[config.mk]
export PLATFORM = asap7
export DESIGN_NAME = pipe_hazard_unit
export DESIGN_NICKNAME = d
export VERILOG_FILES = /design/src/rtl/pipe_pkg.sv /design/src/rtl/sat_counter.sv /design/src/rtl/pipe_hazard_unit.sv
export SDC_FILE = /design/constraint.sdc
export NUM_CORES = 1
export LEC_CHECK = 0
export ABC_AREA = 1
export BUFFER_PORTS_ARGS = -buffer_cell BUFx3_ASAP7_75t_R
export CAP_MARGIN = 20
export CORE_MARGIN = 1.2
export CORE_UTILIZATION = 30
export CORNER = WC
export DETAILED_ROUTE_END_ITERATION = 6
export SETUP_SLACK_MARGIN = 10.0
export SLEW_MARGIN = 40
export SYNTH_ARGS = -nofsm -noshare
export SYNTH_HDL_FRONTEND = slang
export SYNTH_SLANG_ARGS = --single-unit
[constraint.sdc]
# times in ps, capacitances in fF
create_clock -name clk -period 1120 [get_ports clk]
set_input_delay 112 -clock clk [delete_from_list [all_inputs] [get_ports clk]]
set_output_delay 112 -clock clk [all_outputs]
set_load 5 [all_outputs]
[src/rtl/pipe_pkg.sv]
// Shared types and helpers for the pipeline hazard/forwarding controller.
package pipe_pkg;

    // Widest register address the shadow entry can hold; narrower ports are zero-extended.
    localparam int unsigned MAX_REG_ADDR_W = 8;
    localparam int unsigned FWD_REGFILE    = 0;

    typedef struct packed {
        logic                      valid;
        logic [MAX_REG_ADDR_W-1:0] rd;
        logic                      wen;
        logic                      is_load;
    } shadow_entry_t;

    function automatic int unsigned sel_width(input int unsigned stages);
        return $clog2(stages + 1);
    endfunction

endpackage

[src/rtl/sat_counter.sv]
// Saturating up-counter: counts enabled cycles, holds at all-ones.
module sat_counter #(
    parameter int unsigned CNT_W = 16
) (
    input  logic             clk,
    input  logic             rst_n,
    input  logic             en,
    output logic [CNT_W-1:0] count
);

    always_ff @(posedge clk or negedge rst_n) begin
        if (!rst_n) begin
            count <= '0;
        end else if (en && (count != '1)) begin
            count <= count + 1'b1;
        end
    end

endmodule

[src/rtl/pipe_hazard_unit.sv]
// Hazard and forwarding controller: shadow pipeline of destination tags drives
// decode stall, execute bubble, front-end flush and per-operand forwarding selects.
module pipe_hazard_unit
    import pipe_pkg::*;
#(
    parameter int unsigned STAGES     = 3,
    parameter int unsigned REG_ADDR_W = 5,
    parameter int unsigned LOAD_READY = 2,
    parameter int unsigned FWD_EN     = 1,
    parameter int unsigned CNT_W      = 16
) (
    input  logic                           clk,
    input  logic                           rst,
    input  logic                           de_valid,
    input  logic [REG_ADDR_W-1:0]          de_rs1,
    input  logic [REG_ADDR_W-1:0]          de_rs2,
    input  logic                           de_rs1_used,
    input  logic                           de_rs2_used,
    input  logic [REG_ADDR_W-1:0]          de_rd,
    input  logic                           de_reg_wen,
    input  logic                           de_is_load,
    input  logic                           redirect,
    output logic                           stall_de,
    output logic                           bubble_exe,
    output logic                           flush,
    output logic [sel_width(STAGES)-1:0]   fwd_a_sel,
    output logic [sel_width(STAGES)-1:0]   fwd_b_sel,
    output logic [STAGES-1:0]              stage_valid,
    output logic [CNT_W-1:0]               stall_cnt,
    output logic [CNT_W-1:0]               flush_cnt
);

    localparam int unsigned SEL_W = sel_width(STAGES);

    shadow_entry_t     shadow [STAGES];
    logic [STAGES-1:0] match_a;
    logic [STAGES-1:0] match_b;
    logic [STAGES-1:0] load_vec;
    logic              haz_a;
    logic              haz_b;

    // Youngest (lowest index) match decides; returns {hazard, select}.
    function automatic logic [SEL_W:0] resolve(input logic [STAGES-1:0] m,
                                               input logic [STAGES-1:0] ld);
        logic             found;
        logic             hz;
        logic [SEL_W-1:0] sel;
        found = 1'b0;
        hz    = 1'b0;
        sel   = SEL_W'(FWD_REGFILE);
        for (int unsigned k = 0; k < STAGES; k++) begin
            if (!found && m[k]) begin
                found = 1'b1;
                if (FWD_EN == 0) begin
                    hz = 1'b1;
                end else if (ld[k] && (k < LOAD_READY)) begin
                    hz = 1'b1;
                end else begin
                    sel = SEL_W'(k + 1);
                end
            end
        end
        return {hz, sel};
    endfunction

    always_comb begin
        match_a  = '0;
        match_b  = '0;
        load_vec = '0;
        for (int unsigned k = 0; k < STAGES; k++) begin
            load_vec[k]    = shadow[k].is_load;
            stage_valid[k] = shadow[k].valid;
            match_a[k] = de_valid && de_rs1_used && shadow[k].valid && shadow[k].wen &&
                         (shadow[k].rd != '0) && (shadow[k].rd == MAX_REG_ADDR_W'(de_rs1));
            match_b[k] = de_valid && de_rs2_used && shadow[k].valid && shadow[k].wen &&
                         (shadow[k].rd != '0) && (shadow[k].rd == MAX_REG_ADDR_W'(de_rs2));
        end
    end

    assign {haz_a, fwd_a_sel} = resolve(match_a, load_vec);
    assign {haz_b, fwd_b_sel} = resolve(match_b, load_vec);

    // Shadow state is cleared under reset, so only the redirect-driven outputs need gating.
    always_comb begin
        stall_de   = (haz_a || haz_b) && !redirect;
        flush      = redirect && rst;
        bubble_exe = stall_de || flush;
    end

    always_ff @(posedge clk or negedge rst) begin
        if (!rst) begin
            for (int unsigned k = 0; k < STAGES; k++) begin
                shadow[k] <= '0;
            end
        end else begin
            if (de_valid && !bubble_exe) begin
                shadow[0] <= '{valid:   1'b1,
                               rd:      MAX_REG_ADDR_W'(de_rd),
                               wen:     de_reg_wen,
                               is_load: de_is_load};
            end else begin
                shadow[0] <= '0;
            end
            for (int unsigned k = 1; k < STAGES; k++) begin
                shadow[k] <= shadow[k-1];
            end
        end
    end

    sat_counter #(.CNT_W(CNT_W)) u_stall_cnt (
        .clk   (clk),
        .rst_n (rst),
        .en    (stall_de),
        .count (stall_cnt)
    );

    sat_counter #(.CNT_W(CNT_W)) u_flush_cnt (
        .clk   (clk),
        .rst_n (rst),
        .en    (flush),
        .count (flush_cnt)
    );

endmodule

== Yosys cells after proc, flatten, opt, wreduce, memory -nomap -nowiden ==
Index checks and enable logic that the tools add are counted.

* Register bits: 64
* Input port bits: 23
* Output and inout bits: 42

* Muxes and demuxes: 21
* $add $sub $neg: 2
* Reduce and logical (&&, ||, !) cells: 46
* Equal/unequal tests: 8

{| class="wikitable"
|+ Operators with widths
! cell !! number
|-
| $eq A8 B5 Y1 || 6
|-
| $logic_and A1 B1 Y1 || 35
|-
| $add A16 B1 Y16 const B || 2
|-
| $ne A16 B16 Y1 const B || 2
|-
| $reduce_bool A8 Y1 || 3
|-
| $mux W2 || 8
|-
| $mux W1 || 12
|-
| $mux W11 || 1
|-
| $logic_not A1 Y1 || 6
|-
| $logic_or A1 B1 Y1 || 2
|}

== Longest topological paths before layout ==
Gate-level depths: netlist (run 1).

* Word-level depth: 15
* Mapped depth: 13
* Mapped depth without buffers: 11

== By module ==
From an unflattened synthesis (run 1), not the netlist that was laid out.

* Cell total of the unflattened synthesis: 416
* Area, all modules: 56.979 um^2

{| class="wikitable"
|+ Modules (own cells, without submodules)
! module !! times used !! cells an instance !! area each (um^2) !! sequential area each (um^2)
|-
| sat_counter || 2 || 121 || 16.519 || 6.065
|-
| pipe_hazard_unit || 1 || 174 || 23.940 || 8.719
|}

== Worst setup path after synthesis (run 1) ==
No wires, ideal clock.

* Kind: reg-to-output
* From: register shadow[28] (netlist bit)
* To: output port bubble_exe
* Arrival: 411.8 ps
* Slack: 596.2 ps
* Stages on the path, launching flop included: 10
* Path buffers: 1
* Data required time: 1008.0 ps
* Cells stage by stage: DFFASRHQNx1 > XOR2x1 > NAND2x1 > NOR2x2 > NAND2x2 > NAND2x1 > NAND2x1 > AOI21x1 > OAI21x1 > BUFx3

* Longest elaborated chain between the ends: 10

{| class="wikitable"
|+ Ends and longest elaborated chain
! element !! RTL line !! text
|-
| from (decl) || pipe_hazard_unit.sv:35 || <nowiki>shadow_entry_t shadow [STAGES];</nowiki>
|-
| from (signal, indexed assignment) || pipe_hazard_unit.sv:105 || <nowiki>shadow[k] <= shadow[k-1];</nowiki>
|-
| $reduce_bool A8 Y1 || pipe_hazard_unit.sv:74, pipe_hazard_unit.sv:76 ||
|-
| $logic_and A1 B1 Y1 (on tied branches) || pipe_hazard_unit.sv:73, pipe_hazard_unit.sv:75 ||
|-
| $logic_and A1 B1 Y1 (on tied branches) || pipe_hazard_unit.sv:74, pipe_hazard_unit.sv:76 ||
|-
| $mux W1 || pipe_hazard_unit.sv:52 || <nowiki>if (!found && m[k]) begin</nowiki>
|-
| $logic_not A1 Y1 || pipe_hazard_unit.sv:52 ||
|-
| $logic_and A1 B1 Y1 || pipe_hazard_unit.sv:52 ||
|-
| $mux W1 || pipe_hazard_unit.sv:52 ||
|-
| $logic_or A1 B1 Y1 (*) || pipe_hazard_unit.sv:85 || <nowiki>stall_de = (haz_a || haz_b) && !redirect;</nowiki>
|-
| $logic_and A1 B1 Y1 (*) || pipe_hazard_unit.sv:85 ||
|-
| $logic_or A1 B1 Y1 (*) || pipe_hazard_unit.sv:87 || <nowiki>bubble_exe = stall_de || flush;</nowiki>
|-
| to (decl) || pipe_hazard_unit.sv:24 || <nowiki>output logic bubble_exe,</nowiki>
|}

Every way passes the cells marked *; elsewhere a longest branch is shown, timed or not.

== Final worst setup path (run 1) ==
* From: register shadow[14] (netlist bit)
* To: output port bubble_exe

* Longest elaborated chain between the ends: 8

{| class="wikitable"
|+ Ends and longest elaborated chain
! element !! RTL line
|-
| $reduce_bool A8 Y1 || pipe_hazard_unit.sv:74, pipe_hazard_unit.sv:76
|-
| $logic_and A1 B1 Y1 (on tied branches) || pipe_hazard_unit.sv:73, pipe_hazard_unit.sv:75
|-
| $logic_and A1 B1 Y1 (on tied branches) || pipe_hazard_unit.sv:74, pipe_hazard_unit.sv:76
|-
| $logic_and A1 B1 Y1 || pipe_hazard_unit.sv:52
|-
| $mux W1 || pipe_hazard_unit.sv:52
|-
| $logic_or A1 B1 Y1 (*) || pipe_hazard_unit.sv:85
|-
| $logic_and A1 B1 Y1 (*) || pipe_hazard_unit.sv:85
|-
| $logic_or A1 B1 Y1 (*) || pipe_hazard_unit.sv:87
|}

Marked as above.

==> metrics.md, run 1 <==
| Metric | Value |
|---|---|
| Total power divided by cell area | 1520 mW/mm^2 |
| Number of optimization iterations in the first detailed-route pass | 2 |
| Routability-driven placement congestion ratio | 0.548 |
| Distinct cells, synth | 35 |
| Number of hold violations in the final report | 0 |
| Maximum number of buffers from clock root to sink | 2 |
| Number of cells on the worst reg-to-reg path | 13 |
| Fin util | 36.4% |
| Reg-to-reg critical path startpoint | shadow[15]$_DFF_PN0_ |
| Crit path arrival time | 630 ps |
| CTS clock-pin slew for the worst setup and hold paths | 47 ps |
| Slew at the pin closest to its max-slew limit | 161 ps |
| Final worst path period need | 742 ps |
| Row count | 51 |
| Maximum number of pins on one net before global-route repair | 34 |
| Die Width | 16.3 um |
| Synth warn | 1 |
| Count of antenna diodes in the layout | 0 |
| Share of total power in the clock network | 25.5% |
| Startpoint type of the worst setup path | register |
| Routed WL per cell | 1.73 um |
| Filler cells | 910 |
| Setup slack, reg-to-reg | 538 ps |
| Initial standard-cell utilization of the core | 30.4% |
| Gate power share | 36.2% |
| Clock latency on the worst-skew pair | 89 ps |
| Mean instance size in the synthesized netlist | 0.140 um^2 |
| Worst slew margin | 49.7% |
| Largest fanout of any net on the critical path | 6 |
| Fmax achieved | 1.35 GHz |
| Leading cell type in the layout, fill and taps excluded | BUFx3_ASAP7_75t_R |
| Portion of total power attributed to sequential cells | 38.3% |
| Count of pins over their slew limit | 0 |
| Total cell area at the placement stage | 68.1 um^2 |
| Multi-input gate area in the final layout | 32.1 um^2 |
| Final Setup Violations | 0 |
| Number of clock sinks | 55 |
| Buffer count from post-CTS setup fixing | 0 |
| Via count of the first global-routing pass | 3610 |
| Number of buffers added on ports | 64 |
| Routed wl M4 | 78 um |
| Maximum ir drop on the vdd rail | 0.588 mV |
| Share of synthesized area occupied by flip-flops and latches | 35.9% |
| Max H-tree Level | 2 |
| Setup repair after global routing missed its margin | no |
| Total routing resource utilization after global routing | 5.25% |
| Final period util | 66.2% |
| Count of cells resized by post-cts repair | 0 |
| Synth Cell Area | 58.1 um^2 |
| Worst Path Required | 1008 ps |
| HPWL reported at the end of detailed placement | 901 um |
| Setup TNS Final | 0 ps |
| Critical path's largest stage delay | 144 ps |
| Starting DRT DRC Count | 51 |
| Maximum Capacitance Violations | 0 |
| Drt drc | 0 |
| Count of nets after finishing | 559 |
| Vias per inst | 5.63 |
| Type of the worst setup path | reg2out |
| Buffer type at the clock tree root | BUFx4_ASAP7_75t_R |
| Internal | 0.0000635 W |
| Hold-fix buffers, CTS | 0 |
| Count of mapped cells out of synthesis | 414 |
| Max Used Layer | M5 |
| Cell area after layout | 69.5 um^2 |
| P_sw | 0.0000413 W |
| Std-Cell Core Area | 191 um^2 |
| Final non-filler cell total | 639 |
| I/O pins | 65 |
| Capture point of the worst reg-to-reg path | u_stall_cnt.count[5]$_DFFE_PN0P_ |
| Routed length on M3 | 530 um |
| Area added between synthesis and finish | 19.6% |
| Vias after detailed routing | 3596 |
| Overflow left after global routing | 0 |
| Sequential cell area | 20.8 um^2 |
| Proportion of layout cells with a drive suffix above 1 | 32.8% |
| Critical path, cell by cell | NAND2x2, NOR2x2, NAND2x2, NAND2x1, NOR2x1, NAND2x1, NAND2x1, AOI21x1, OAI21x1, BUFx3, BUFx3, BUFx3 |
| Vertical extent of the die | 16.3 um |
| Type of the most critical hold path | in2async |
| TritonCTS clock tree | done |
| Largest clock skew in the final design | 6.97 ps |
| Static leakage power | 738 nW |
| Synth Register Bits | 55 |
| Critical path buffers and inverters | 3 |
| M2 wire length | 446 um |
| Category of the worst setup path capture point | output port |
| Total Die Area | 266 um^2 |
| Critical-path cell with the highest stage delay | DFFASRHQNx1_ASAP7_75t_R |
| Leading cell types in the layout, fill and taps excluded | BUFx3_ASAP7_75t_R (68), INVx1_ASAP7_75t_R (55), DFFASRHQNx1_ASAP7_75t_R (55), TIEHIx1_ASAP7_75t_R (55) |
| Count of antenna-violating nets left after detailed routing | 0 |
| Global-route wire length before repair | 1770 um |
| Run status | finished, final reports clean |
| Placed cells | 627 |
| Switching part of the total | 39.1% |
| DRT Wirelength | 1100 um |
| Top delay family on crit path | simple AND/OR/NAND/NOR gates |
| CTS Buf Count | 5 |
-- kinds of logic (layout without fill, tap and decap cells) --
family	after synthesis	after routing	synth area share, %
xor+xnor	49	49	13.8
buf+inv	88	157	8.85
compound gates	62	62	12.5
simple gates	159	159	28.9
flops	55	55	35.9
other cells	1	55	0.0752
-- through the flow --
stage	hold WS, ps	setup WS [ps]	total power [W]
final	33.6	378	0.000105
after CTS	34.4	380	0.000107
after global placement	82.2	494	0.0000793
after global routing	34.0	349	0.000110
after floorplan	80.6	596	0.0000698
after detailed placement	83.1	485	0.0000796
-- Yosys cell counts, drive strengths merged --
| library cell | number | area share [%] |
|---|---|---|
| INV | 76 | 6.3 |
| NAND2 | 62 | 11 |
| DFFASRHQN | 55 | 36 |
| NOR2 | 52 | 8.1 |
| OAI21 | 43 | 8.6 |
| XOR2 | 34 | 9.6 |
| XNOR2 | 15 | 4.2 |
| NOR3 | 14 | 4.3 |
| AND2 | 13 | 2.0 |
| AOI21 | 12 | 2.4 |
| BUF | 12 | 2.5 |
| NAND3 | 6 | 1.9 |
| OR3 | 4 | 0.60 |
| OR4 | 4 | 0.73 |
| AND3 | 2 | 0.30 |
| AO21 | 2 | 0.30 |
| AOI211 | 2 | 0.60 |
| OA21 | 2 | 0.35 |
| AND4 | 1 | 0.18 |
| AND5 | 1 | 0.20 |
| OAI22 | 1 | 0.25 |
| TIEHI | 1 | 0.075 |
-- power groups by stage --
stage | Combinational [W] | Clock (W) | Sequential, W
after floorplan | 0.0000292 | 0 | 0.0000406
after global placement | 0.0000380 | 0 | 0.0000413
after detailed placement | 0.0000381 | 0 | 0.0000414
after CTS | 0.0000383 | 0.0000278 | 0.0000405
after global routing | 0.0000402 | 0.0000290 | 0.0000408
final | 0.0000382 | 0.0000269 | 0.0000404
-- registers in the layout (all words and copies together), names as in the netlist --
register,count
u_flush_cnt.count,16
shadow,18
load_vec,2
stage_valid,3
u_stall_cnt.count,16
-- how the worst max path moves through the flow --
stage                                     from         end  slack, ps  cells after the start
after CTS                 shadow[14]$_DFF_PN0_  bubble_exe        380                     10
after global routing      shadow[14]$_DFF_PN0_  bubble_exe        349                     12
after detailed placement              de_valid  bubble_exe        485                     11
final                     shadow[14]$_DFF_PN0_  bubble_exe        378                     12
after floorplan           shadow[28]$_DFF_PN0_  bubble_exe        596                      9
after global placement                de_valid  bubble_exe        494                     11
-- layer usage --
layer | vias to the layer above | GRT usage, %
M7 | - | 0
M6 | 0 | 0
M5 | 0 | 1.67
M4 | 40 | 1.93
M3 | 133 | 10.4
M2 | 1998 | 11.6
M1 | 1425 | -
-- worst register-to-register path: stages, from the launching register on --
cell and delay (ps):
DFFASRHQNx1_ASAP7_75t_R 145, XOR2x2_ASAP7_75t_R 60, NAND2x1_ASAP7_75t_R 24, INVx1_ASAP7_75t_R 19, NAND2x1_ASAP7_75t_R 24, NOR2x1_ASAP7_75t_R 23, NAND2x1_ASAP7_75t_R 40, AOI21x1_ASAP7_75t_R 23
OAI21x1_ASAP7_75t_R 35, BUFx3_ASAP7_75t_R 48, BUFx6f_ASAP7_75t_R 35, BUFx3_ASAP7_75t_R 35, OAI21x1_ASAP7_75t_R 20, OAI21x1_ASAP7_75t_R 18
-- final cells by class --
class | count | area share [%]
clock buffers | 7 | 1.28
clock inverters | 1 | 0.105
inverters | 76 | 5.31
repair buffers | 73 | 9.40
tie cells | 55 | 3.46
flip-flops and latches | 55 | 30.0
multi-input cells | 270 | 46.2
well taps | 102 | 4.28
(Power assumes the default switching activity.)
==> inputs of run 2 (changes only) <==
==> constraint.sdc (replaced) <==
# times in ps, capacitances in fF
create_clock -name clk -period 595 [get_ports clk]
set_input_delay 59.5 -clock clk [delete_from_list [all_inputs] [get_ports clk]]
set_output_delay 59.5 -clock clk [all_outputs]
set_load 5 [all_outputs]
==> metrics.md, run 2 (synthesized netlist as in run 1, its figures left out) <==
| Metric | Value |
|---|---|
| Run status | finished, final reports clean |
| Count of nets after finishing | 577 |
| Number of clock sinks | 55 |
| Final Setup Violations | 0 |
| Worst Path Required | 536 ps |
| Cell area after layout | 71.0 um^2 |
| Type of the worst setup path | reg2out |
| Drt drc | 0 |
| Largest registers in the final layout | shadow x18, u_flush_cnt.count x16, u_stall_cnt.count x16 |
| Total power divided by cell area | 2800 mW/mm^2 |
| Routed length on M3 | 546 um |
| Final Hold Slack | 22.6 ps |
| I/O pins | 65 |
| Setup repair after global routing missed its margin | yes |
| Final non-filler cell total | 657 |
| Vertical extent of the die | 16.3 um |
| Count of antenna-violating nets left after detailed routing | 0 |
| Static leakage power | 760 nW |
| Setup TNS Final | 0 ps |
| Total routing resource utilization after global routing | 5.28% |
| Buffer type at the clock tree root | BUFx4_ASAP7_75t_R |
| Total Die Area | 266 um^2 |
| Placed cells | 626 |
| CTS clock-pin slew for the worst setup and hold paths | 46 ps |
| Number of optimization iterations in the first detailed-route pass | 4 |
| Max FFs per register | 18 |
| Count of antenna diodes in the layout | 0 |
| Final period util | 95.8% |
| Leading cell types in the layout, fill and taps excluded | BUFx3_ASAP7_75t_R (70), INVx1_ASAP7_75t_R (55), DFFASRHQNx1_ASAP7_75t_R (55), TIEHIx1_ASAP7_75t_R (55), NOR2x1_ASAP7_75t_R (49) |
| TritonCTS clock tree | done |
| HPWL reported at the end of detailed placement | 883 um |
| Category of the worst setup path capture point | output port |
| Type of the most critical hold path | in2reg |
| Total cell area at the placement stage | 68.0 um^2 |
| Slew at the pin closest to its max-slew limit | 162 ps |
| Global-route wire length before repair | 1770 um |
| Via count of the first global-routing pass | 3657 |
| Vias per inst | 5.60 |
| Starting DRT DRC Count | 33 |
| Largest fanout of any net on the critical path | 4 |
| Proportion of layout cells with a drive suffix above 1 | 35.1% |
| Final worst path period need | 570 ps |
| Maximum number of pins on one net before global-route repair | 36 |
| Clock latency on the worst-skew pair | 89 ps |
| DRT Wirelength | 1100 um |
| CTS Buf Count | 5 |
| Count of pins over their slew limit | 0 |
| Overflow left after global routing | 0 |
| Row count | 51 |
| Number of hold violations in the final report | 0 |
| Vias after detailed routing | 3682 |
| Maximum number of buffers from clock root to sink | 2 |
| Final total power | 0.000199 W |
| Worst slew margin | 49.5% |
| Area added between synthesis and finish | 22.1% |
| Max H-tree Level | 2 |
| Initial standard-cell utilization of the core | 30.4% |
| Largest reg by FF count | shadow |
| Startpoint type of the worst setup path | register |
| Routed WL per cell | 1.68 um |
| Std-Cell Core Area | 191 um^2 |
| Fmax achieved | 1.75 GHz |
| Number of buffers added on ports | 64 |
| Routed wl M4 | 88 um |
| Routability-driven placement congestion ratio | 0.557 |
| Maximum Capacitance Violations | 0 |
| Maximum ir drop on the vdd rail | 1.05 mV |
| Die Width | 16.3 um |
| Crit path arrival time | 510 ps |
| M2 wire length | 423 um |
| Largest clock skew in the final design | 5.71 ps |
| Leading cell type in the layout, fill and taps excluded | BUFx3_ASAP7_75t_R |
## run 2: final timing paths
path | start | end | slack (ps) | depth (start not counted)
setup / recovery | shadow[13]$_DFF_PN0_ | bubble_exe | 25 | 10
hold / removal | de_reg_wen | shadow[23]$_DFF_PN0_ | 23 | 4
setup reg to reg | shadow[13]$_DFF_PN0_ | shadow[28]$_DFF_PN0_ | 42 | 13
hold reg to reg | shadow[12]$_DFF_PN0_ | shadow[1]$_DFF_PN0_ | 82 | 1
max in group asynchronous | rst | shadow[16]$_DFF_PN0_ | 508 | 3
min in group asynchronous | rst | u_stall_cnt.count[13]$_DFFE_PN0P_ | 37 | 3
## run 2: report_power, final
| part | internal, W | switching, W | leakage, nW |
|---|---|---|---|
| logic | 0.0000317 | 0.0000423 | 632 |
| clock network | 0.0000215 | 0.0000280 | 16.3 |
| registers | 0.0000667 | 0.00000791 | 112 |
| total | 0.000120 | 0.0000782 | 760 |
## run 2: critical path, stage by stage, from the launching register on
cell and delay (ps):
DFFASRHQNx1_ASAP7_75t_R 130, XOR2x2_ASAP7_75t_R 63, NAND2x2_ASAP7_75t_R 23, INVx1_ASAP7_75t_R 16, NAND2x1_ASAP7_75t_R 21, NOR2x1_ASAP7_75t_R 23
NAND2x1_ASAP7_75t_R 31, NAND2x1_ASAP7_75t_R 20, AOI21x1_ASAP7_75t_R 24, OAI21x1_ASAP7_75t_R 23, BUFx3_ASAP7_75t_R 46
## run 2: stage by stage
| stage | util [%] | setup WS [ps] |
|---|---|---|
| floorplan | - | 73.5 |
| global placement | 35.6 | 65.9 |
| detailed placement | 35.6 | 56.7 |
| CTS | 37.0 | 17.5 |
| global route | 37.1 | -1.87 |
| finish | 37.1 | 25.1 |
## run 2: cell type report
class	count	area, um^2
multi-input cells	270	32.2
well taps	102	2.97
flip-flops and latches	55	20.8
clock buffers	7	0.860
fillers	883	120
repair buffers	91	7.95
clock inverters	1	0.0875
inverters	76	3.69
tie cells	55	2.41
## run 2: repair_timing
action / 4_1_cts / 5_1_grt
setup buffers: 12 / 2
endpoints found under the hold margin: 27 / 0
endpoints found under the setup margin: 4 / 3
pin swaps: 4 / 12
hold buffers: 9 / 0
resized for setup: 0 / 1
## run 2: routing by layer
layer,share of wire [%],global-route usage (%),vias up
M3,50,10.9,152
M7,0,0,-
M4,8.0,1.93,41
M1,-,-,1460
M5,3.9,1.60,0
M6,0,0,0
M2,38,11.3,2029
==> inputs of run 3 (changes only) <==
--- a/config.mk
+++ b/config.mk
@@ -8,10 +8,11 @@
 export ABC_AREA = 1
 export BUFFER_PORTS_ARGS = -buffer_cell BUFx3_ASAP7_75t_R
 export CAP_MARGIN = 20
-export CORE_MARGIN = 1.2
+export CORE_MARGIN = 1
 export CORE_UTILIZATION = 30
 export CORNER = WC
 export DETAILED_ROUTE_END_ITERATION = 6
+export PLACE_DENSITY = 0.52
 export SETUP_SLACK_MARGIN = 10.0
 export SLEW_MARGIN = 40
 export SYNTH_ARGS = -nofsm -noshare
==> metrics.md, run 3 (synthesized netlist as in run 1, its figures left out) <==
| Metric | Value |
|---|---|
| Drt drc | 0 |
| Crit path arrival time | 510 ps |
| Starting DRT DRC Count | 65 |
| Maximum Capacitance Violations | 0 |
| Row count | 51 |
| Pre-CTS setup slack | 65.9 ps |
| Total power divided by cell area | 2680 mW/mm^2 |
| Category of the worst setup path capture point | output port |
| Largest clock skew in the final design | 6.66 ps |
| Area added between synthesis and finish | 23.2% |
| Cell area after layout | 71.7 um^2 |
| Portion of total power attributed to sequential cells | 38.8% |
| Via count of the first global-routing pass | 3629 |
| Vias after detailed routing | 3708 |
| Number of buffers added on ports | 64 |
| Switching part of the total | 40.4% |
| Largest reg by FF count | shadow |
| Clock latency on the worst-skew pair | 88 ps |
| Proportion of layout cells with a drive suffix above 1 | 36.1% |
| Final worst path period need | 569 ps |
| Total routing resource utilization after global routing | 5.73% |
| Share of total power in the clock network | 21.4% |
| Run status | finished, final reports clean |
| Startpoint type of the worst setup path | register |
| P_sw | 0.0000776 W |
| Leading cell type in the layout, fill and taps excluded | BUFx3_ASAP7_75t_R |
| Reg-to-reg critical path startpoint | shadow[13]$_DFF_PN0_ |
| Static leakage power | 774 nW |
| Routed length on M3 | 547 um |
| I/O pins | 65 |
| Fmax achieved | 1.76 GHz |
| Placed cells | 631 |
| Initial standard-cell utilization of the core | 30.4% |
| Overflow left after global routing | 0 |
| Setup repair after global routing missed its margin | yes |
| Global-route wire length before repair | 1810 um |
| Number of optimization iterations in the first detailed-route pass | 2 |
| Vias per inst | 5.58 |
| HPWL reported at the end of detailed placement | 906 um |
| Max Used Layer | M5 |
| CTS Buf Count | 5 |
| Max FFs per register | 18 |
| Final non-filler cell total | 664 |
| Post-route setup slack | 25.8 ps |
| Count of nets after finishing | 585 |
| Count of antenna diodes in the layout | 0 |
| Worst slew margin | 51.3% |
| Count of pins over their slew limit | 0 |
| M2 wire length | 427 um |
| Final period util | 95.7% |
| Type of the most critical hold path | in2async |
| Maximum number of pins on one net before global-route repair | 18 |
| Maximum ir drop on the vdd rail | 0.986 mV |
| Routability-driven placement congestion ratio | 0.574 |
| Number of clock sinks | 55 |
| Type of the worst setup path | reg2out |
| Gate power share | 39.8% |
| DRT Wirelength | 1120 um |
| Routed wl M4 | 105 um |
| Routed WL per cell | 1.68 um |
| Buffer type at the clock tree root | BUFx4_ASAP7_75t_R |
| Std-Cell Core Area | 191 um^2 |
| Largest registers in the final layout | shadow x18, u_flush_cnt.count x16, u_stall_cnt.count x16 |
| Largest fanout of any net on the critical path | 4 |
| Worst Path Required | 536 ps |
| Launching element of the worst setup path | shadow[13]$_DFF_PN0_ |
| Final Setup Violations | 0 |
| Internal | 0.000114 W |
| Count of antenna-violating nets left after detailed routing | 0 |
| CTS clock-pin slew for the worst setup and hold paths | 46 ps |
| Die Width | 15.9 um |
| Total Die Area | 253 um^2 |
| Leading cell types in the layout, fill and taps excluded | BUFx3_ASAP7_75t_R (70), DFFASRHQNx1_ASAP7_75t_R (55), TIEHIx1_ASAP7_75t_R (55) |
| Slew at the pin closest to its max-slew limit | 156 ps |
| Vertical extent of the die | 15.9 um |
| TritonCTS clock tree | done |
| Setup TNS Final | 0 ps |
| Max H-tree Level | 2 |
| Number of hold violations in the final report | 0 |
| Total cell area at the placement stage | 68.6 um^2 |
| Maximum number of buffers from clock root to sink | 2 |
-- run 3: final timing paths --
kind / cells past startpoint / slack, ps / to
worst max-delay path: 9 / 26 / stall_de
worst min-delay path: 3 / 15 / u_flush_cnt.count[10]$_DFFE_PN0P_
worst max register to register: 13 / 41 / shadow[27]$_DFF_PN0_
worst min register to register: 1 / 81 / shadow[1]$_DFF_PN0_
max in group asynchronous: 4 / 485 / u_flush_cnt.count[2]$_DFFE_PN0P_
min in group clk: 4 / 22 / shadow[24]$_DFF_PN0_
-- run 3: layout make-up --
type / count / area (um^2)
timing repair buffer: 99 / 8.91
tap: 102 / 2.97
inverter: 76 / 3.70
clock inverter: 1 / 0.0729
clock buffer: 6 / 0.583
tie: 55 / 2.41
sequential: 55 / 20.8
fill: 978 / 119
multi-input combinational: 270 / 32.2
-- run 3: per-stage QoR --
stage / hold WS, ps / power [W] / utilization [%]
6_report: 15.1 / 0.000192 / 37.5
2_1_floorplan: 31.3 / 0.000131 / -
3_3_place_gp: 70.2 / 0.000149 / 35.7
4_1_cts: 0.0702 / 0.000194 / 37.3
5_1_grt: 15.6 / 0.000201 / 37.5
3_5_place_dp: 71.7 / 0.000150 / 35.9
-- run 3: worst max-delay path, stage by stage (launching register included) --
cell and delay, ps:
DFFASRHQNx1_ASAP7_75t_R 132, XOR2x2_ASAP7_75t_R 71, BUFx3_ASAP7_75t_R 27, NAND2x1_ASAP7_75t_R 13, NOR2x1_ASAP7_75t_R 18, NAND2x1_ASAP7_75t_R 18, NOR2x1_ASAP7_75t_R 18, OAI21x1_ASAP7_75t_R 19
AOI21x1_ASAP7_75t_R 50, BUFx3_ASAP7_75t_R 54
-- run 3: routing by layer --
layer  up-vias  GRT usage [%]
M5           0           1.31
M4          34           2.54
M7           -              0
M6           0              0
M3         152           11.4
M1        1480              -
M2        2042           12.7
-- run 3: power by group through the flow --
stage	clock network [W]	registers, W	logic (W)
global placement	0	0.0000776	0.0000716
detailed placement	0	0.0000778	0.0000724
floorplan	0	0.0000764	0.0000545
global route	0.0000453	0.0000751	0.0000804
finish	0.0000410	0.0000744	0.0000765
CTS	0.0000426	0.0000747	0.0000764
-- run 3: timing repair --
item	CTS	global route
pin swaps	3	12
setup endpoints to repair	4	4
endpoints found under the hold margin	20	1
resized for setup	0	3
hold buffers	8	1
setup buffers	13	4
